Note: the PDK is modified. The flow below ran on ASAP7 with modified .lib files, in which the cells' delays, pin capacitances and power were randomly rescaled. The results are therefore not those of the original ASAP7. The other PDK files (.lef, .gds, wire RC) are unchanged.

[src/rtl/uart_defs.sv]
// rtl/uart_defs.sv - shared UART state codes and line levels (PARITY code under UART_FIFO_TX_PARITY_EN)
package uart_defs;

    localparam logic [2:0] UART_ST_IDLE   = 3'd0;
    localparam logic [2:0] UART_ST_LOAD   = 3'd1;
    localparam logic [2:0] UART_ST_START  = 3'd2;
    localparam logic [2:0] UART_ST_DATA   = 3'd3;
    localparam logic [2:0] UART_ST_STOP   = 3'd4;
`ifdef UART_FIFO_TX_PARITY_EN
    localparam logic [2:0] UART_ST_PARITY = 3'd5;
`endif

    localparam logic UART_LINE_IDLE  = 1'b1;
    localparam logic UART_LINE_START = 1'b0;

endpackage

[src/rtl/uart_fifo_tx_pkg.sv]
// rtl/uart_fifo_tx_pkg.sv - transmitter state type and parity helper (UART_FIFO_TX_PARITY_EN)
package uart_fifo_tx_pkg;

    import uart_defs::*;

    typedef enum logic [2:0] {
        S_IDLE   = UART_ST_IDLE,
        S_LOAD   = UART_ST_LOAD,
        S_START  = UART_ST_START,
        S_DATA   = UART_ST_DATA,
        S_STOP   = UART_ST_STOP
`ifdef UART_FIFO_TX_PARITY_EN
        ,
        S_PARITY = UART_ST_PARITY
`endif
    } tx_state_t;

`ifdef UART_FIFO_TX_PARITY_EN
    function automatic logic even_parity(input logic [63:0] word);
        return ^word;
    endfunction
`endif

endpackage

[src/rtl/uart_baud_cnt.sv]
// rtl/uart_baud_cnt.sv - bit-period counter, ticks on the last clock of each bit
module uart_baud_cnt #(
    parameter int CLKS_PER_BIT = 16
) (
    input  logic clk,
    input  logic resetn,
    input  logic clear,
    output logic tick
);

    localparam int CNT_W = $clog2(CLKS_PER_BIT);

    logic [CNT_W-1:0] cnt;

    assign tick = (cnt == CNT_W'(CLKS_PER_BIT - 1));

    // Wraps on its own at the terminal count so consecutive data bits need no clear.
    always_ff @(posedge clk) begin
        if (!resetn) begin
            cnt <= '0;
        end else if (clear || tick) begin
            cnt <= '0;
        end else begin
            cnt <= cnt + 1'b1;
        end
    end

endmodule

[src/rtl/uart_fifo_tx.sv]
// rtl/uart_fifo_tx.sv - UART transmitter draining an external FIFO (optional parity: UART_FIFO_TX_PARITY_EN)
module uart_fifo_tx
    import uart_defs::*;
    import uart_fifo_tx_pkg::*;
#(
    parameter int DATA_WIDTH   = 8,
    parameter int CLKS_PER_BIT = 16
) (
    input  logic                  in_clock,
    input  logic                  in_reset,
    input  logic                  in_empty,
    input  logic [DATA_WIDTH-1:0] in_data,
    output logic                  out_take,
    output logic                  out_tx,
    output logic                  out_busy
);

    localparam int IDX_W = $clog2(DATA_WIDTH + 1);

    tx_state_t             state;
    tx_state_t             next_state;
    logic [DATA_WIDTH-1:0] shreg;
    logic [IDX_W-1:0]      idx;
    logic                  tick;
    logic                  baud_clear;
    logic                  load_en;
    logic                  shift_en;
    logic                  next_tx;
`ifdef UART_FIFO_TX_PARITY_EN
    logic                  parity_bit;
`endif

    uart_baud_cnt #(
        .CLKS_PER_BIT(CLKS_PER_BIT)
    ) u_baud (
        .clk    (in_clock),
        .resetn (in_reset),
        .clear  (baud_clear),
        .tick   (tick)
    );

    always_comb begin
        next_state = state;
        load_en    = 1'b0;
        shift_en   = 1'b0;
        case (state)
            S_IDLE: begin
                if (!in_empty) begin
                    next_state = S_LOAD;
                    load_en    = 1'b1;
                end
            end
            S_LOAD:  next_state = S_START;
            S_START: if (tick) next_state = S_DATA;
            S_DATA: begin
                if (tick) begin
                    if (idx == IDX_W'(DATA_WIDTH - 1)) begin
`ifdef UART_FIFO_TX_PARITY_EN
                        next_state = S_PARITY;
`else
                        next_state = S_STOP;
`endif
                    end else begin
                        shift_en = 1'b1;
                    end
                end
            end
`ifdef UART_FIFO_TX_PARITY_EN
            S_PARITY: if (tick) next_state = S_STOP;
`endif
            S_STOP:  if (tick) next_state = S_IDLE;
            default: next_state = S_IDLE;
        endcase
    end

    // Line level is precomputed from the next state so out_tx leaves a flop.
    always_comb begin
        next_tx = UART_LINE_IDLE;
        case (next_state)
            S_START:  next_tx = UART_LINE_START;
            S_DATA:   next_tx = shift_en ? shreg[1] : shreg[0];
`ifdef UART_FIFO_TX_PARITY_EN
            S_PARITY: next_tx = parity_bit;
`endif
            default:  next_tx = UART_LINE_IDLE;
        endcase
    end

    assign baud_clear = (next_state != state) || (state == S_IDLE) || (state == S_LOAD);

    always_ff @(posedge in_clock) begin
        if (!in_reset) begin
            state    <= S_IDLE;
            shreg    <= '0;
            idx      <= '0;
            out_tx   <= UART_LINE_IDLE;
            out_take <= 1'b0;
            out_busy <= 1'b0;
        end else begin
            state    <= next_state;
            out_tx   <= next_tx;
            out_take <= load_en;
            out_busy <= (next_state != S_IDLE);
            if (load_en) begin
                shreg <= in_data;
            end else if (shift_en) begin
                shreg <= shreg >> 1;
            end
            if (next_state != state) begin
                idx <= '0;
            end else if (shift_en) begin
                idx <= idx + 1'b1;
            end
        end
    end

`ifdef UART_FIFO_TX_PARITY_EN
    always_ff @(posedge in_clock) begin
        if (!in_reset) begin
            parity_bit <= 1'b0;
        end else if (load_en) begin
            parity_bit <= even_parity(64'(in_data));
        end
    end
`endif

endmodule

[config.mk]
export PLATFORM = asap7
export DESIGN_NAME = uart_fifo_tx
export DESIGN_NICKNAME = d
export VERILOG_FILES = /design/src/rtl/uart_defs.sv /design/src/rtl/uart_fifo_tx_pkg.sv /design/src/rtl/uart_baud_cnt.sv /design/src/rtl/uart_fifo_tx.sv
export SDC_FILE = /design/constraint.sdc
export NUM_CORES = 1
export LEC_CHECK = 0
export CORE_UTILIZATION = 65
export CORNER = TC
export DETAILED_ROUTE_END_ITERATION = 10
export DONT_BUFFER_PORTS = 1
export GPL_ROUTABILITY_DRIVEN = 0
export PLACE_DENSITY = 0.91
export SLEW_MARGIN = 20
export SYNTH_ARGS = -nofsm -noshare
export SYNTH_HDL_FRONTEND = slang
export SYNTH_SLANG_ARGS = --single-unit
export TC_NLDM_LIB_FILES = /design/modified/asap7sc7p5t_AO_RVT_TT_nldm_211120.lib /design/modified/asap7sc7p5t_INVBUF_RVT_TT_nldm_220122.lib /design/modified/asap7sc7p5t_OA_RVT_TT_nldm_211120.lib /design/modified/asap7sc7p5t_SIMPLE_RVT_TT_nldm_211120.lib /design/modified/asap7sc7p5t_SEQ_RVT_TT_nldm_220123.lib
[constraint.sdc]
# times in ps, capacitances in fF
create_clock -name in_clock -period 380 [get_ports in_clock]
set_input_delay 0 -clock in_clock [delete_from_list [all_inputs] [get_ports in_clock]]
set_output_delay 0 -clock in_clock [all_outputs]
set_load 0.5 [all_outputs]
[asap7_excerpts/config.mk]
# Excerpt of asap7/config.mk
# The design's config.mk overrides what is set with ?=.
export DONT_USE_CELLS          = *x1p*_ASAP7* *xp*_ASAP7*
export DONT_USE_CELLS          += SDF* ICG*
export IO_PLACER_H             ?= M4
export IO_PLACER_V             ?= M5
export PLACE_DENSITY ?= 0.60
export MIN_ROUTING_LAYER       ?= M2
export MIN_CLK_ROUTING_LAYER   ?= M4
export MAX_ROUTING_LAYER       ?= M7
[asap7_excerpts/tech.lef]
# Excerpt of asap7/lef/asap7_tech_1x_201209.lef
LAYER M1
  TYPE ROUTING ;
  DIRECTION VERTICAL ;
  PITCH 0.036 ;
  WIDTH 0.018 ;
END M1
LAYER M2
  TYPE ROUTING ;
  DIRECTION HORIZONTAL ;
  WIDTH 0.018 ;
  PITCH 0.045 0.036 ;
END M2
LAYER M3
  TYPE ROUTING ;
  DIRECTION VERTICAL ;
  PITCH 0.036 ;
  WIDTH 0.018 ;
END M3
LAYER M4
  TYPE ROUTING ;
  DIRECTION HORIZONTAL ;
  PITCH 0.048 ;
  WIDTH 0.024 ;
END M4
LAYER M5
  TYPE ROUTING ;
  DIRECTION VERTICAL ;
  PITCH 0.048 ;
  WIDTH 0.024 ;
END M5
LAYER M6
  TYPE ROUTING ;
  DIRECTION HORIZONTAL ;
  PITCH 0.064 ;
  WIDTH 0.032 ;
END M6
LAYER M7
  TYPE ROUTING ;
  DIRECTION VERTICAL ;
  PITCH 0.064 ;
  WIDTH 0.032 ;
  TYPE ROUTING ;
  DIRECTION VERTICAL ;
END M7
# Excerpt of asap7/lef/asap7sc7p5t_28_R_1x_220121a.lef
SITE asap7sc7p5t
  CLASS CORE ;
  SIZE 0.054 BY 0.270 ;
END asap7sc7p5t
[asap7_excerpts/setRC.tcl]
# Excerpt of asap7/setRC.tcl
# Resistance in kohm and capacitance in fF, per um of wire. Final timing uses extracted values instead.
set_layer_rc -layer M2 -resistance 4.62311E-02 -capacitance 1.84542E-01
set_layer_rc -layer M3 -resistance 3.63251E-02 -capacitance 1.53955E-01
set_layer_rc -layer M4 -resistance 2.03083E-02 -capacitance 1.89434E-01
set_layer_rc -layer M5 -resistance 1.93005E-02 -capacitance 1.71593E-01
set_layer_rc -layer M6 -resistance 1.18619E-02 -capacitance 1.76146E-01
set_layer_rc -layer M7 -resistance 1.25311E-02 -capacitance 1.47030E-01
set_wire_rc -signal -resistance 3.23151E-02 -capacitance 1.73323E-01
set_wire_rc -clock -resistance 5.13971E-02 -capacitance 1.44549E-01
[asap7_excerpts/modified/cells.lib]
/* modified .lib (not the original values) */
/* An excerpt, not the whole library; the values are the modified ones that the flow read. Cells:
   for some kinds of gate, the type with the most total area after synthesis (run 1). Some cells of
   the worst setup path after layout (run 1) are included. Delay tables are given for some arcs of
   that path, cut to the rows and columns near its slews and loads. The other tables are samples,
   cut to their first index points. Units and nominal conditions, the same in each file, are given
   once. Other cells, attributes and tables are omitted. */
/* /design/modified/asap7sc7p5t_AO_RVT_TT_nldm_211120.lib (modified) */
library (asap7sc7p5t_AO_RVT_TT_nldm_211120) {
  delay_model : table_lookup;
  capacitive_load_unit (1,ff);
  leakage_power_unit : "1pW";
  time_unit : "1ps";
  voltage_unit : "1V";
  nom_voltage : 0.7;
  lu_table_template (delay_template_7x7_x1) {
    variable_1 : input_net_transition;
    variable_2 : total_output_net_capacitance;
  }
  power_lut_template (power_template_7x7_x1) {
    variable_1 : input_transition_time;
    variable_2 : total_output_net_capacitance;
  }
  cell (AO21x1_ASAP7_75t_R) {
    area : 0.08748;
    leakage_power () {
      value : 144.386;
    }
    pin (Y) {
      direction : output;
      function : "(A1 * A2) + (B)";
      timing () {
        related_pin : "A1";
        timing_sense : positive_unate;
        timing_type : combinational;
        cell_rise (delay_template_7x7_x1) {
          index_1 ("5, 10");
          index_2 ("0.72, 1.44, 2.88");
          values ( \
            "10.602, 12.6828, 16.464", \
            "11.3064, 13.3863, 17.164" \
          );
        }
      }
      internal_power () {
        related_pin : "B";
        when : "(!A1 * !A2)";
        rise_power (power_template_7x7_x1) {
          index_1 ("5, 10, 20");
          index_2 ("0.72, 1.44");
          values ( \
            "0.0788362, 0.0819983", \
            "0.0755914, 0.0785749", \
            "0.0724121, 0.0749266" \
          );
        }
      }
    }
    pin (A1) {
      direction : input;
      capacitance : 0.700592;
      rise_capacitance : 0.700592;
      fall_capacitance : 0.689824;
    }
    pin (A2) {
      direction : input;
      capacitance : 0.718225;
      rise_capacitance : 0.718225;
      fall_capacitance : 0.717709;
    }
    pin (B) {
      direction : input;
      capacitance : 0.719129;
      rise_capacitance : 0.711283;
      fall_capacitance : 0.719129;
    }
  }
}
/* /design/modified/asap7sc7p5t_INVBUF_RVT_TT_nldm_220122.lib (modified) */
library (asap7sc7p5t_INVBUF_RVT_TT_nldm_211120) {
  lu_table_template (delay_template_7x7_x1) {
    variable_1 : input_net_transition;
    variable_2 : total_output_net_capacitance;
  }
  cell (BUFx2_ASAP7_75t_R) {
    area : 0.0729;
    leakage_power () {
      value : 85.9484;
    }
    pin (Y) {
      direction : output;
      function : "A";
      timing () {
        related_pin : "A";
        timing_sense : positive_unate;
        timing_type : combinational;
        cell_rise (delay_template_7x7_x1) {
          index_1 ("5, 10");
          index_2 ("1.44, 2.88, 5.76");
          values ( \
            "10.4549, 12.5018, 16.1903", \
            "11.5523, 13.5562, 17.3123" \
          );
        }
      }
    }
    pin (A) {
      direction : input;
      capacitance : 0.609078;
      rise_capacitance : 0.609078;
      fall_capacitance : 0.609022;
    }
  }
  cell (INVx1_ASAP7_75t_R) {
    area : 0.04374;
    leakage_power () {
      value : 55.7631;
    }
    pin (Y) {
      direction : output;
      function : "!A";
      timing () {
        related_pin : "A";
        timing_sense : negative_unate;
        timing_type : combinational;
        cell_rise (delay_template_7x7_x1) {
          index_1 ("5, 10");
          index_2 ("0.72, 1.44, 2.88");
          values ( \
            "7.11436, 10.1365, 16.0428", \
            "8.96034, 11.9644, 17.8323" \
          );
        }
      }
    }
    pin (A) {
      direction : input;
      capacitance : 0.805906;
      rise_capacitance : 0.805906;
      fall_capacitance : 0.805541;
    }
  }
}
/* /design/modified/asap7sc7p5t_OA_RVT_TT_nldm_211120.lib (modified) */
library (asap7sc7p5t_OA_RVT_TT_nldm_211120) {
  lu_table_template (delay_template_7x7_x1) {
    variable_1 : input_net_transition;
    variable_2 : total_output_net_capacitance;
  }
  power_lut_template (power_template_7x7_x1) {
    variable_1 : input_transition_time;
    variable_2 : total_output_net_capacitance;
  }
  cell (OA21x2_ASAP7_75t_R) {
    area : 0.10206;
    leakage_power () {
      value : 167.153;
    }
    pin (Y) {
      direction : output;
      function : "(A1 * B) + (A2 * B)";
      timing () {
        related_pin : "A1";
        timing_sense : positive_unate;
        timing_type : combinational;
        cell_rise (delay_template_7x7_x1) {
          index_1 ("5, 10");
          index_2 ("1.44, 2.88");
          values ( \
            "12.2002, 14.3334", \
            "13.0799, 15.2116" \
          );
        }
      }
      internal_power () {
        related_pin : "B";
        when : "(!A1 * A2)";
        rise_power (power_template_7x7_x1) {
          index_1 ("5, 10, 20");
          index_2 ("1.44, 2.88");
          values ( \
            "0.226554, 0.237502", \
            "0.221724, 0.232342", \
            "0.216266, 0.221182" \
          );
        }
      }
    }
    pin (A1) {
      direction : input;
      capacitance : 0.765464;
      rise_capacitance : 0.75506;
      fall_capacitance : 0.765464;
    }
    pin (A2) {
      direction : input;
      capacitance : 0.80715;
      rise_capacitance : 0.805815;
      fall_capacitance : 0.80715;
    }
    pin (B) {
      direction : input;
      capacitance : 0.790263;
      rise_capacitance : 0.790263;
      fall_capacitance : 0.779853;
    }
  }
}
/* /design/modified/asap7sc7p5t_SIMPLE_RVT_TT_nldm_211120.lib (modified) */
library (asap7sc7p5t_SIMPLE_RVT_TT_nldm_211120) {
  lu_table_template (delay_template_7x7_x1) {
    variable_1 : input_net_transition;
    variable_2 : total_output_net_capacitance;
  }
  cell (AND2x4_ASAP7_75t_R) {
    area : 0.1458;
    pin (Y) {
      direction : output;
      function : "(A * B)";
      timing () {
        related_pin : "B";
        timing_sense : positive_unate;
        timing_type : combinational;
        cell_fall (delay_template_7x7_x1) {
          index_1 ("40, 80");
          index_2 ("2.88, 5.76, 11.52");
          values ( \
            "29.3125, 32.3722, 37.5899", \
            "37.9359, 41.2717, 46.6773" \
          );
        }
      }
    }
    pin (A) {
      direction : input;
      capacitance : 0.961451;
      rise_capacitance : 0.961451;
      fall_capacitance : 0.940132;
    }
    pin (B) {
      direction : input;
      capacitance : 0.927232;
      rise_capacitance : 0.926323;
      fall_capacitance : 0.927232;
    }
  }
  cell (AND3x1_ASAP7_75t_R) {
    area : 0.08748;
    leakage_power () {
      value : 124.942;
    }
    pin (Y) {
      direction : output;
      function : "(A * B * C)";
    }
    pin (A) {
      direction : input;
      capacitance : 0.55437;
      rise_capacitance : 0.553756;
      fall_capacitance : 0.55437;
    }
    pin (B) {
      direction : input;
      capacitance : 0.519834;
      rise_capacitance : 0.519834;
      fall_capacitance : 0.508635;
    }
    pin (C) {
      direction : input;
      capacitance : 0.519153;
      rise_capacitance : 0.519153;
      fall_capacitance : 0.50692;
    }
  }
  cell (AND3x2_ASAP7_75t_R) {
    area : 0.10206;
    pin (Y) {
      direction : output;
      function : "(A * B * C)";
      timing () {
        related_pin : "A";
        timing_sense : positive_unate;
        timing_type : combinational;
        cell_rise (delay_template_7x7_x1) {
          index_1 ("10, 20, 40");
          index_2 ("1.44, 2.88");
          values ( \
            "27.6581, 31.9113", \
            "30.4495, 34.5751", \
            "36.0318, 40.1646" \
          );
        }
      }
      timing () {
        related_pin : "C";
        timing_sense : positive_unate;
        timing_type : combinational;
        cell_fall (delay_template_7x7_x1) {
          index_1 ("5, 10, 20");
          index_2 ("2.88, 5.76, 11.52, 23.04");
          values ( \
            "20.2572, 25.2977, 34.7278, 53.195", \
            "22.0009, 27.0527, 36.4806, 54.9534", \
            "25.6568, 30.7489, 40.181, 58.6485" \
          );
        }
      }
    }
    pin (A) {
      direction : input;
      capacitance : 0.555031;
      rise_capacitance : 0.553816;
      fall_capacitance : 0.555031;
    }
    pin (B) {
      direction : input;
      capacitance : 0.517757;
      rise_capacitance : 0.517757;
      fall_capacitance : 0.507007;
    }
    pin (C) {
      direction : input;
      capacitance : 0.549067;
      rise_capacitance : 0.549067;
      fall_capacitance : 0.537554;
    }
  }
  cell (NAND2x1_ASAP7_75t_R) {
    area : 0.08748;
    leakage_power () {
      value : 68.4266;
    }
    pin (Y) {
      direction : output;
      function : "(!A) + (!B)";
      timing () {
        related_pin : "A";
        timing_sense : negative_unate;
        timing_type : combinational;
        cell_rise (delay_template_7x7_x1) {
          index_1 ("5, 10, 20");
          index_2 ("0.72, 1.44, 2.88");
          values ( \
            "9.54693, 12.274, 17.593", \
            "11.1251, 13.9417, 19.2429", \
            "14.4906, 17.2541, 22.6211" \
          );
        }
      }
    }
    pin (A) {
      direction : input;
      capacitance : 1.19812;
      rise_capacitance : 1.19812;
      fall_capacitance : 1.1543;
    }
    pin (B) {
      direction : input;
      capacitance : 1.1983;
      rise_capacitance : 1.1965;
      fall_capacitance : 1.1983;
    }
  }
  cell (NOR2x2_ASAP7_75t_R) {
    area : 0.1458;
    leakage_power () {
      value : 91.9106;
    }
    pin (Y) {
      direction : output;
      function : "(!A * !B)";
      timing () {
        related_pin : "B";
        timing_sense : negative_unate;
        timing_type : combinational;
        cell_rise (delay_template_7x7_x1) {
          index_1 ("20, 40, 80");
          index_2 ("5.76, 11.52, 23.04");
          values ( \
            "18.5195, 28.1838, 47.2825", \
            "23.7567, 33.6919, 52.8536", \
            "31.1685, 44.2354, 64.5938" \
          );
        }
      }
    }
    pin (A) {
      direction : input;
      capacitance : 2.16248;
      rise_capacitance : 2.08616;
      fall_capacitance : 2.16248;
    }
    pin (B) {
      direction : input;
      capacitance : 2.29693;
      rise_capacitance : 2.29693;
      fall_capacitance : 2.28874;
    }
  }
  cell (OR3x1_ASAP7_75t_R) {
    area : 0.08748;
    leakage_power () {
      value : 56.3083;
    }
    pin (Y) {
      direction : output;
      function : "(A) + (B) + (C)";
      timing () {
        related_pin : "A";
        timing_sense : positive_unate;
        timing_type : combinational;
        cell_rise (delay_template_7x7_x1) {
          index_1 ("5, 10");
          index_2 ("0.72, 1.44, 2.88");
          values ( \
            "8.7811, 10.8009, 14.6393", \
            "9.88706, 11.903, 15.7475" \
          );
        }
      }
    }
    pin (A) {
      direction : input;
      capacitance : 0.715726;
      rise_capacitance : 0.715726;
      fall_capacitance : 0.713189;
    }
    pin (B) {
      direction : input;
      capacitance : 0.669205;
      rise_capacitance : 0.655509;
      fall_capacitance : 0.669205;
    }
    pin (C) {
      direction : input;
      capacitance : 0.669551;
      rise_capacitance : 0.654577;
      fall_capacitance : 0.669551;
    }
  }
  cell (XOR2x2_ASAP7_75t_R) {
    area : 0.16038;
    leakage_power () {
      value : 229.723;
    }
    pin (Y) {
      direction : output;
      function : "(A * !B) + (!A * B)";
      timing () {
        related_pin : "A";
        timing_sense : positive_unate;
        timing_type : combinational;
        when : "!B";
        cell_rise (delay_template_7x7_x1) {
          index_1 ("5, 10");
          index_2 ("1.44, 2.88");
          values ( \
            "18.8138, 22.0046", \
            "19.7991, 22.9876" \
          );
        }
      }
    }
    pin (A) {
      direction : input;
      capacitance : 1.16025;
      rise_capacitance : 1.05733;
      fall_capacitance : 1.16025;
    }
    pin (B) {
      direction : input;
      capacitance : 1.22476;
      rise_capacitance : 1.22476;
      fall_capacitance : 1.21506;
    }
  }
}
/* /design/modified/asap7sc7p5t_SEQ_RVT_TT_nldm_220123.lib (modified) */
library (asap7sc7p5t_SEQ_RVT_TT_nldm_220123) {
  lu_table_template (delay_template_7x7) {
    variable_1 : input_net_transition;
    variable_2 : total_output_net_capacitance;
  }
  power_lut_template (passive_power_template_7x1) {
    variable_1 : input_transition_time;
  }
  cell (DFFHQNx1_ASAP7_75t_R) {
    area : 0.2916;
    leakage_power () {
      value : 147.032;
    }
    pin (QN) {
      direction : output;
      function : "IQN";
      timing () {
        related_pin : "CLK";
        timing_sense : non_unate;
        timing_type : rising_edge;
        cell_fall (delay_template_7x7) {
          index_1 ("20, 40");
          index_2 ("5.76, 11.52");
          values ( \
            "57.2881, 72.7634", \
            "61.5105, 76.9972" \
          );
        }
      }
    }
    pin (CLK) {
      direction : input;
      capacitance : 0.455747;
      rise_capacitance : 0.455488;
      fall_capacitance : 0.455747;
      internal_power () {
        when : "(!D * !QN)";
        fall_power (passive_power_template_7x1) {
          index_1 ("5, 10");
          values ( \
            "0.757465, 0.752935" \
          );
        }
      }
    }
    pin (D) {
      direction : input;
      capacitance : 0.536469;
      rise_capacitance : 0.536469;
      fall_capacitance : 0.533478;
    }
    ff (IQN,IQNN) {
      clocked_on : "CLK";
      next_state : "!D";
    }
  }
}
The following results are with the modified .lib, not the original.
======== Word level (Yosys, flattened, before mapping) ========
Index checks and enable logic that the tools add are counted.
cells by class
  bitwise operators ....................... 1
  multiplexer cells ....................... 15
  equality and inequality tests ........... 9
  reductions and logical operators ........ 8
  add/sub/neg operators ................... 2
operators with widths
  cell                                                             count
  8-bit two-way mux                                                2
  3-bit two-way mux                                                5
  3-bit case mux with 5 select lines                               1
  3-bit by 2-bit == test with 1-bit output, second input constant  4
  4-bit by 1-bit adder with 4-bit output, second input constant    2
  1-bit two-way mux                                                6
  4-bit by 3-bit == test with 1-bit output, second input constant  1
  4-bit == test, second input constant                             1
  2-bit OR reduction                                               2
  3-bit by 1-bit == test with 1-bit output, second input constant  1
  3-bit == test, second input constant                             1
  3-bit zero test                                                  1
  1-bit logical OR                                                 3
  3-bit != test                                                    1
  3-bit nonzero test                                               1
  1-bit case mux with 2 select lines                               1
  2-bit nonzero test                                               1
  1-bit inverter                                                   1
word-level totals
  flip-flop bits (word level) ............. 22
  bits of input ports ..................... 11
  output and inout bits ................... 3
  logic and storage cells ................. 42

======== Longest topological paths before layout ========
Gate-level depths: netlist (run 1).
  word-level depth ........................ 9
  gate-level depth with buffers ........... 7
  gate-level depth less buffers ........... 6

======== Hierarchy ========
A second synthesis (run 1) with hierarchy kept.
second synthesis, totals
  cell total of the unflattened synthesis .. 137
  area, all modules ....................... 17.481 um^2
modules (own cells, without submodules)
  module         cells an instance  seq. area each (um^2)  area each (um^2)  times used
  uart_fifo_tx   122                5.249                  15.163            1
  uart_baud_cnt  15                 1.166                  2.318             1

======== Worst setup path before layout (run 1) ========
Ideal clock, no wire load.
  path type ............................... reg-to-reg
  from .................................... reg state[0]
  to ...................................... reg idx[2]
  data arrival time ....................... 189.9 ps
  data required time ...................... 364.9 ps
  library setup time ...................... 15.1 ps
  stages on the path, launching flop included .. 6
  period minus slack after synthesis ...... 205.0 ps
  setup slack ............................. 175.0 ps
  buffers on the path ..................... 0
  cells stage by stage .................... DFFHQNx1 -> AND2x4 -> AND3x2 -> NOR2x2 -> AND4x2 -> AND3x2
between the ends
  cells in the longest elaborated chain, start to end .. 5
  elaborated cells between the ends (all ways) .. 14
  those cells by class .................... 5 x eq/ne; 7 x mux; 2 x reduce/logical
ends and longest elaborated chain
  item                                 line                 RTL
  from (decl)                          uart_fifo_tx.sv:20   tx_state_t state;
  from (signal assigned)               uart_fifo_tx.sv:100  state <= next_state;
  3-bit two-way mux                    uart_fifo_tx.sv:57   if (idx == IDX_W'(DATA_WIDTH - 1)) begin
  3-bit two-way mux                    uart_fifo_tx.sv:56   if (tick) begin
  3-bit case mux with 5 select lines   uart_fifo_tx.sv:46   case (state)
  3-bit != test                        uart_fifo_tx.sv:109  if (next_state != state) begin
  2-bit OR reduction (no source line)  -
  to (signal assigned)                 uart_fifo_tx.sv:112  idx <= idx + 1'b1;
  to (decl)                            uart_fifo_tx.sv:23   logic [IDX_W-1:0] idx;
Several ways; a longest one is shown, not always the timed one.
A chain may end at the register's enable or synchronous reset.

======== Worst setup path in the final report (run 1) ========
  from .................................... reg state[1]
  to ...................................... reg idx[2]
Same word-level chain as after synthesis.

======== Use of the excerpt's cells after synthesis (run 1) ========
cells by type
  library cell                   count  area (um^2)
  DFFHQNx1                       22     6.415
  AO21x1                         14     1.225
  OA21x2                         10     1.021
  AND3x1                         11     0.962
  NAND2x1                        6      0.525
  INVx1                          10     0.437
  OR3x1                          5      0.437
  XOR2x2                         2      0.321
  BUFx2                          4      0.292
  NOR2x2                         2      0.292
  AND3x2                         2      0.204
  AND2x4                         1      0.146
  types not in the excerpt (13)  33     3.572
  total                          122    15.848

======== Cell delays on the worst setup path of the routed design (run 1) ========
With extracted wires. A load is pins plus wire; the timer also models wire resistance, so a delay can differ from the table's value at that load.
launch
  path type ............................... reg-to-reg
  launch clock arrival .................... 28.3 ps
arcs
  library cell  arc        transitions   input wire delay (ps)  input transition (ps)  output load (fF)  cell delay (ps)
  DFFHQNx1      CLK to QN  rise to fall  0.0                    22.3                   8.56              64.9
  AND2x4        B to Y     fall to fall  0.4                    55.9                   3.52              33.4
  AND3x2        C to Y     fall to fall  0.2                    12.1                   10.31             34.3
  NOR2x2        B to Y     fall to rise  2.0                    41.3                   7.44              26.7
  AND4x2        A to Y     rise to rise  0.8                    36.6                   3.44              46.3
  AND3x2        A to Y     rise to rise  0.3                    25.8                   0.59              29.6
at the end point
  data arrival time ....................... 267.3 ps
  data required time ...................... 401.4 ps
  setup slack ............................. 134.1 ps

The following results are with the modified .lib, not the original.
==> impl_metrics.csv, run 1 <==
group,metric,value,unit
min_path,min_path_type,"in -> reg",
synth,syn_area,15.8,µm²
sta,max_clock_freq,4070,MHz
setup_path,path_max_fanout,11,
sta,post-route-period-util,0.647,
finish,num-nets-final,152,
clock_network,cts_max_path_buffers,2,
synth,synth_fp_nets,133,
sta,worst_slew_margin_rel,0.724,
min_path,hold_path.startpoint,"in_reset",
synth,synth_top_area_frac,0.405,
run_status,outcome,"finished clean",
routing,first_pass_iters,2,
sta,slew_violations,0,
setup_path,slowest_stage,"DFFHQNx1",
clock_network,cts_tree,"built",
routing,final_antenna_net_count,0,
setup_path,path_buf_inv,0,
setup_path,start_kind,"register",
synth,yosys-top-cells-area,"DFFHQNx1, AO21x1, OA21x2",
finish,area_delta_synth_final,14.6,%
clock_network,holdBufCountCts,20,
clock_network,cts-root-buf,"BUFx2",
global_routing,m2_usage,0.143,
clock_network,numCtsBuffers,3,
setup_path,cp-end-kind,"register",
synth,seq_area_frac_synth,0.405,
sta,layout_min_cycle_time,246,ps
global_routing,grt_max_degree,14,
synth,yosysWarnings,1,
floorplan,core_area,22.3,µm²
sta,finClkSkew,2.43,ps
sta,tightest_slew,88.4,ps
routing,m3_length,138,µm
floorplan,dieArea,48.1,µm²
finish,fillers,100,
clock_network,clk_pin_slew_worst_paths,22,ps
place,port_buffers,0,
place,dp_hpwl,179,µm
sta,rsz0062_at_grt,"no",
floorplan,pin_count,14,
synth,ys_ff_latch,22,
clock_network,postCtsSetupRepairBufs,0,
sta,holdWs,0.813,ps
finish,fin_cells,174,
power_and_ir_drop,p_per_area,8980,nW/µm²
power_and_ir_drop,leakagePower,0.0138,µW
global_routing,busiest_layer,"M3",
routing,route.m4.wl,26,µm
place,dp_cells,150,
floorplan,die_w,6.94,µm
floorplan,start_util,0.710,
floorplan,die_h,6.94,µm
routing,routed_wl,265,µm
finish,n_antenna_cell,0,
setup_path,cp.required,401,ps
setup_path,max_stage_delay,65,ps
job,maxCapViolCount,0,
global_routing,grt_overflow,0,
synth,yosysUniqueCellTypes,25,
sta,hold_viol,0,
global_routing,grt_pass1_wl,464,µm
routing,wire_per_inst,1.52,µm
floorplan,num_rows,17,
global_routing,grtUsagem3,0.150,
routing,viasPerCell,6.63,
setup_path,r2r_start,"state[1]",
clock_network,cts_resized,0,
setup_path,startpoint,"state[1]",
finish,drive_gt1_frac,0.400,
synth,synthCells,122,
clock_network,clk-insertion-delay-late,29,ps
synth,synth_area_leader_cell,"DFFHQNx1",
clock_network,cts_htree_levels,1,
routing,wl_m2,87,µm
routing,routed-via-count,1153,
setup_path,cp_cell_sequence,"AND2x4 -> AND3x2 -> NOR2x2 -> AND4x2 -> AND3x2",
finish,fin_util,0.814,
setup_path,crit_type,"reg -> reg",
routing,drtIter0Drc,46,
power_and_ir_drop,ir_drop,4.06,mV
global_routing,grt_use_total,0.0727,
setup_path,cp_data_arrival_time,267,ps
routing,drc_errors,0,
clock_network,cts_sinks,22,
sta,fin_tns_setup,0,ps
global_routing,grt_use_m4,0.0255,
finish,final_cell_mix,"BUFx2, DFFHQNx1, AO21x1",
setup_path,crit_family,"simple AND/OR/NAND/NOR gates",
finish,final_common_cell,"BUFx2",
synth,post_synth.cell_area_avg,0.130,µm²
global_routing,grt_pass1_vias,1135,
sta,setup_viol,0,
setup_path,path_common_cell,"AND3x2",
==> power by group <==
part           switching (µW)  total (µW)  internal, µW
sequential               4.22         102          97.5
combinational            12.3        25.6          13.4
clock                    20.4        35.7          15.3
==> flip-flops by register name, indices dropped and copies added (netlist names) <==
signal,flops
shreg,8
out_tx,1
u_baud.cnt,4
out_take,1
state,3
out_busy,1
idx,4
==> routing by layer <==
layer	up-vias	share of wire
M1	459	-
M2	607	0.33
M3	72	0.52
M4	15	0.098
M5	0	0.049
M6	0	0
M7	-	0
==> metrics by stage <==
stage	setup WS, ps	power [µW]	area, µm²
after floorplan	175	127	15.8
after global placement	140	127	16.3
after detailed placement	134	127	16.3
after CTS	138	163	18.2
after global routing	127	166	18.2
final	134	163	18.2
==> path summary, 6_finish.rpt <==
path / endpoint / slack (ps) / cells after the start
max reg2reg: idx[2] / 134 / 5
min reg2reg: shreg[5] / 49 / 2
min: out_busy / 0.8 / 3
max: idx[2] / 134 / 5
==> logic make-up (layout without fill, tap and decap cells) <==
group                  after synthesis  after routing  synth area share
flip-flops                          22             22             0.405
AO/OA/AOI/OAI                       41             41             0.267
buffers and inverters               17             35            0.0644
XOR/XNOR                             2              2            0.0202
AND/OR/NAND/NOR                     40             40             0.244
==> worst min-delay path, stage by stage <==
cell and delay, ps:
BUFx2 9, BUFx2 17, AO21x1 15
==> final cells by class <==
| cell class | instances | area, µm² | share of cell area |
|---|---|---|---|
| Multi-Input combinational cell | 83 | 8.41 | 0.463 |
| Sequential cell | 22 | 6.42 | 0.353 |
| Timing Repair Buffer | 20 | 1.46 | 0.0803 |
| Tap cell | 34 | 0.991 | 0.0546 |
| Inverter | 11 | 0.496 | 0.0273 |
| Clock buffer | 4 | 0.394 | 0.0217 |
==> synth_stat cells <==
master	n
DFFHQNx1	22
AO21x1	14
AND3x1	11
INVx1	10
OA21x2	10
AOI21x1	8
AND2x2	6
NAND2x1	6
OA211x2	6
OR3x1	5
BUFx2	4
OAI21x1	3
AND3x2	2
NOR2x2	2
OR4x1	2
XOR2x2	2
AND2x4	1
AND4x2	1
BUFx3	1
BUFx6f	1
INVx2	1
NOR2x1	1
NOR3x1	1
OR2x2	1
OR5x1	1
Power figures use the tool's default switching activity.
==> run 2, diff against run 1 <==
--- a/config.mk
+++ b/config.mk
@@ -5,12 +5,13 @@
 export SDC_FILE = /design/constraint.sdc
 export NUM_CORES = 1
 export LEC_CHECK = 0
-export CORE_UTILIZATION = 65
+export ABC_AREA = 1
+export CORE_UTILIZATION = 61
 export CORNER = TC
 export DETAILED_ROUTE_END_ITERATION = 10
 export DONT_BUFFER_PORTS = 1
 export GPL_ROUTABILITY_DRIVEN = 0
-export PLACE_DENSITY = 0.91
+export PLACE_DENSITY = 0.86
 export SLEW_MARGIN = 20
 export SYNTH_ARGS = -nofsm -noshare
 export SYNTH_HDL_FRONTEND = slang
==> constraint.sdc (replaced) <==
# times in ps, capacitances in fF
create_clock -name in_clock -period 240 [get_ports in_clock]
set_input_delay 0 -clock in_clock [delete_from_list [all_inputs] [get_ports in_clock]]
set_output_delay 0 -clock in_clock [all_outputs]
set_load 0.5 [all_outputs]
The following results are with the modified .lib, not the original.
==> impl_metrics.csv, run 2 <==
group,metric,value,unit
global_routing,grt_use_total,0.0688,
synth,seq_area_frac_synth,0.380,
clock_network,holdBufCountCts,24,
global_routing,grt_max_degree,14,
finish,multi_input_area,9.23,µm²
sta,setup_viol,0,
setup_path,crit_type,"reg -> reg",
global_routing,grt_pass1_wl,456,µm
synth,synthCells,130,
routing,viasPerCell,5.84,
sta,rsz0062_at_grt,"no",
run_status,outcome,"finished clean",
sta,finClkSkew,2.91,ps
finish,fin_cells,196,
setup_path,cp_cell_sequence,"NOR2x2 -> NAND2x2 -> NOR2x2 -> NAND2x1 -> NOR2x1 -> AO21x1 -> AOI21x1 -> BUFx2",
routing,wl_m2,99,µm
routing,m3_length,146,µm
synth,ys_async_sr_fraction,0,
clock_network,cts-root-buf,"BUFx2",
synth,syn_area,16.9,µm²
finish,fillers,111,
place,port_buffers,0,
setup_path,max_stage_delay,56,ps
routing,final_antenna_net_count,0,
finish,largestRegisters,"shreg: 8 flops, idx: 4 flops, u_baud.cnt: 4 flops",
floorplan,dieArea,52.7,µm²
floorplan,die_w,7.26,µm
min_path,min_path_type,"in -> reg",
sta,post-route-period-util,0.919,
power_and_ir_drop,ir_drop,9.75,mV
setup_path,path_buf_inv,1,
setup_path,worstReg2RegEnd,"shreg[0]",
sta,fin_tns_setup,0,ps
synth,yosysUniqueCellTypes,27,
sta,holdWs,4.70,ps
job,maxCapViolCount,0,
setup_path,start_kind,"register",
synth,post_synth.cell_area_avg,0.130,µm²
synth,ys_ff_latch,22,
routing,routed_wl,271,µm
finish,top_register,"shreg",
clock_network,cts_resized,0,
synth,synth_fp_nets,141,
floorplan,num_rows,19,
floorplan,die_h,7.26,µm
synth,yosysWarnings,1,
setup_path,cp_data_arrival_time,241,ps
sta,layout_min_cycle_time,221,ps
routing,drc_errors,0,
finish,n_antenna_cell,0,
sta,slew_violations,0,
synth,synth_top_area_frac,0.380,
min_path,hold-path-endpoint,"shreg[5]",
sta,hold_viol,0,
place,dp_cells,168,
power_and_ir_drop,p_per_area,12900,nW/µm²
synth,yosys-top-cells-count,"DFFHQNx1, INVx1, NAND2x1",
clock_network,cts_max_path_buffers,2,
synth,synth_area_leader_cell,"DFFHQNx1",
min_path,hold_path.startpoint,"in_data[5]",
setup_path,crit_family,"simple AND/OR/NAND/NOR gates",
place,dp_hpwl,189,µm
floorplan,start_util,0.635,
place,placed_area,18.0,µm²
setup_path,cp.required,261,ps
finish,final_common_cell,"BUFx2",
setup_path,path_max_fanout,7,
clock_network,clk_pin_slew_worst_paths,23,ps
global_routing,grt_overflow,0,
floorplan,core_area,26.6,µm²
clock_network,cts_htree_levels,1,
sta,tightest_slew,60.7,ps
routing,first_pass_iters,2,
routing,drtIter0Drc,16,
setup_path,cp-end-kind,"register",
clock_network,clk-insertion-delay-late,28,ps
clock_network,cts_sinks,22,
finish,drive_gt1_frac,0.297,
setup_path,path_common_cell,"NOR2x2",
sta,worst_slew_margin_rel,0.810,
clock_network,numCtsBuffers,3,
power_and_ir_drop,leakagePower,0.0121,µW
synth,synth_ff_type,"DFFHQNx1",
finish,largest_register_ffs,8,
finish,num-nets-final,170,
setup_path,rr_worst_depth,8,
floorplan,pin_count,14,
setup_path,r2r_start,"u_baud.cnt[0]",
min_path,holdPathStages,5,
finish,design_area,20.0,µm²
clock_network,postCtsSetupRepairBufs,0,
global_routing,grt_pass1_vias,1117,
finish,seqCellArea,6.42,µm²
finish,final_cell_mix,"BUFx2, DFFHQNx1, INVx1, NAND2x1",
routing,wire_per_inst,1.38,µm
synth,synth_most_common_cell,"DFFHQNx1",
clock_network,cts_tree,"built",
setup_path,r2r_slack,19,ps
finish,area_delta_synth_final,18.5,%
routing,routed-via-count,1144,
routing,route.m4.wl,19,µm
synth,yosys-top-cells-area,"DFFHQNx1, NAND2x1, OAI21x1",
sta,max_clock_freq,4530,MHz
setup_path,slowest_stage,"DFFHQNx1",
## run 2: cell count changes after synthesis, sizes merged, moves of 2 or more
cell    delta
NOR3       +2
AOI211     +6
OAI21      +7
NOR2       +9
AND3      -12
AND2       -6
OA211      -4
OA21       -5
INV       +10
AO21       -7
BUF        -3
AOI21      -2
XOR2       -2
NAND2     +14
## run 2: power by group
part           internal, µW  total (µW)  leakage [µW]  switching, µW
combinational          20.4        53.7       0.00882           33.4
sequential              155         160       0.00312           4.67
clock                  12.8        44.7      0.000185           31.8
## run 2: worst max-delay path by stage
stage	from	end	cells after the start	slack, ps
6_report	u_baud.cnt[0]	shreg[0]	8	19
3_3_place_gp	u_baud.cnt[0]	idx[0]	6	27
3_5_place_dp	u_baud.cnt[0]	idx[0]	6	24
2_1_floorplan	u_baud.cnt[0]	idx[0]	6	32
4_1_cts	u_baud.cnt[0]	shreg[0]	8	20
5_1_grt	u_baud.cnt[0]	shreg[0]	8	10
## run 2: cell type report
cell class,count,area share
multi-input combinational,84,0.461
sequential,22,0.321
timing repair buffer,27,0.101
tap,38,0.0554
inverter,21,0.0481
clock buffer,3,0.0109
clock inverter,1,0.00292
## run 2: kinds of logic after synthesis
| family | after synthesis | share of synthesized area |
|---|---|---|
| buffers and inverters | 24 | 0.0734 |
| XOR/XNOR | 1 | 0.00950 |
| AO/OA/AOI/OAI | 39 | 0.285 |
| AND/OR/NAND/NOR | 44 | 0.252 |
| flip-flops | 22 | 0.380 |
## run 2: metal layers
metal  GRT usage  share of wire  vias to the layer above
M1             -              -                      484
M2         0.139           0.37                      603
M3         0.150           0.54                       48
M4        0.0284          0.070                        9
M5        0.0150          0.018                        0
M6             0              0                        0
M7             0              0                        -
## run 2: worst reg2reg max path, stage by stage, from the launching register on
cell and delay, ps:
DFFHQNx1 56, NOR2x2 20, NAND2x2 33, NOR2x2 22, NAND2x1 28, NOR2x1 15, AO21x1 19, AOI21x1 9
BUFx2 11
## run 2: metrics by stage
| stage | worst slack [ps] | power (µW) | util |
|---|---|---|---|
| 2_1_floorplan | 31.9 | 206 | - |
| 3_3_place_gp | 27.5 | 209 | 0.676 |
| 3_5_place_dp | 24.5 | 210 | 0.676 |
| 4_1_cts | 20.4 | 259 | 0.752 |
| 5_1_grt | 9.83 | 264 | 0.752 |
| 6_report | 19.3 | 258 | 0.752 |
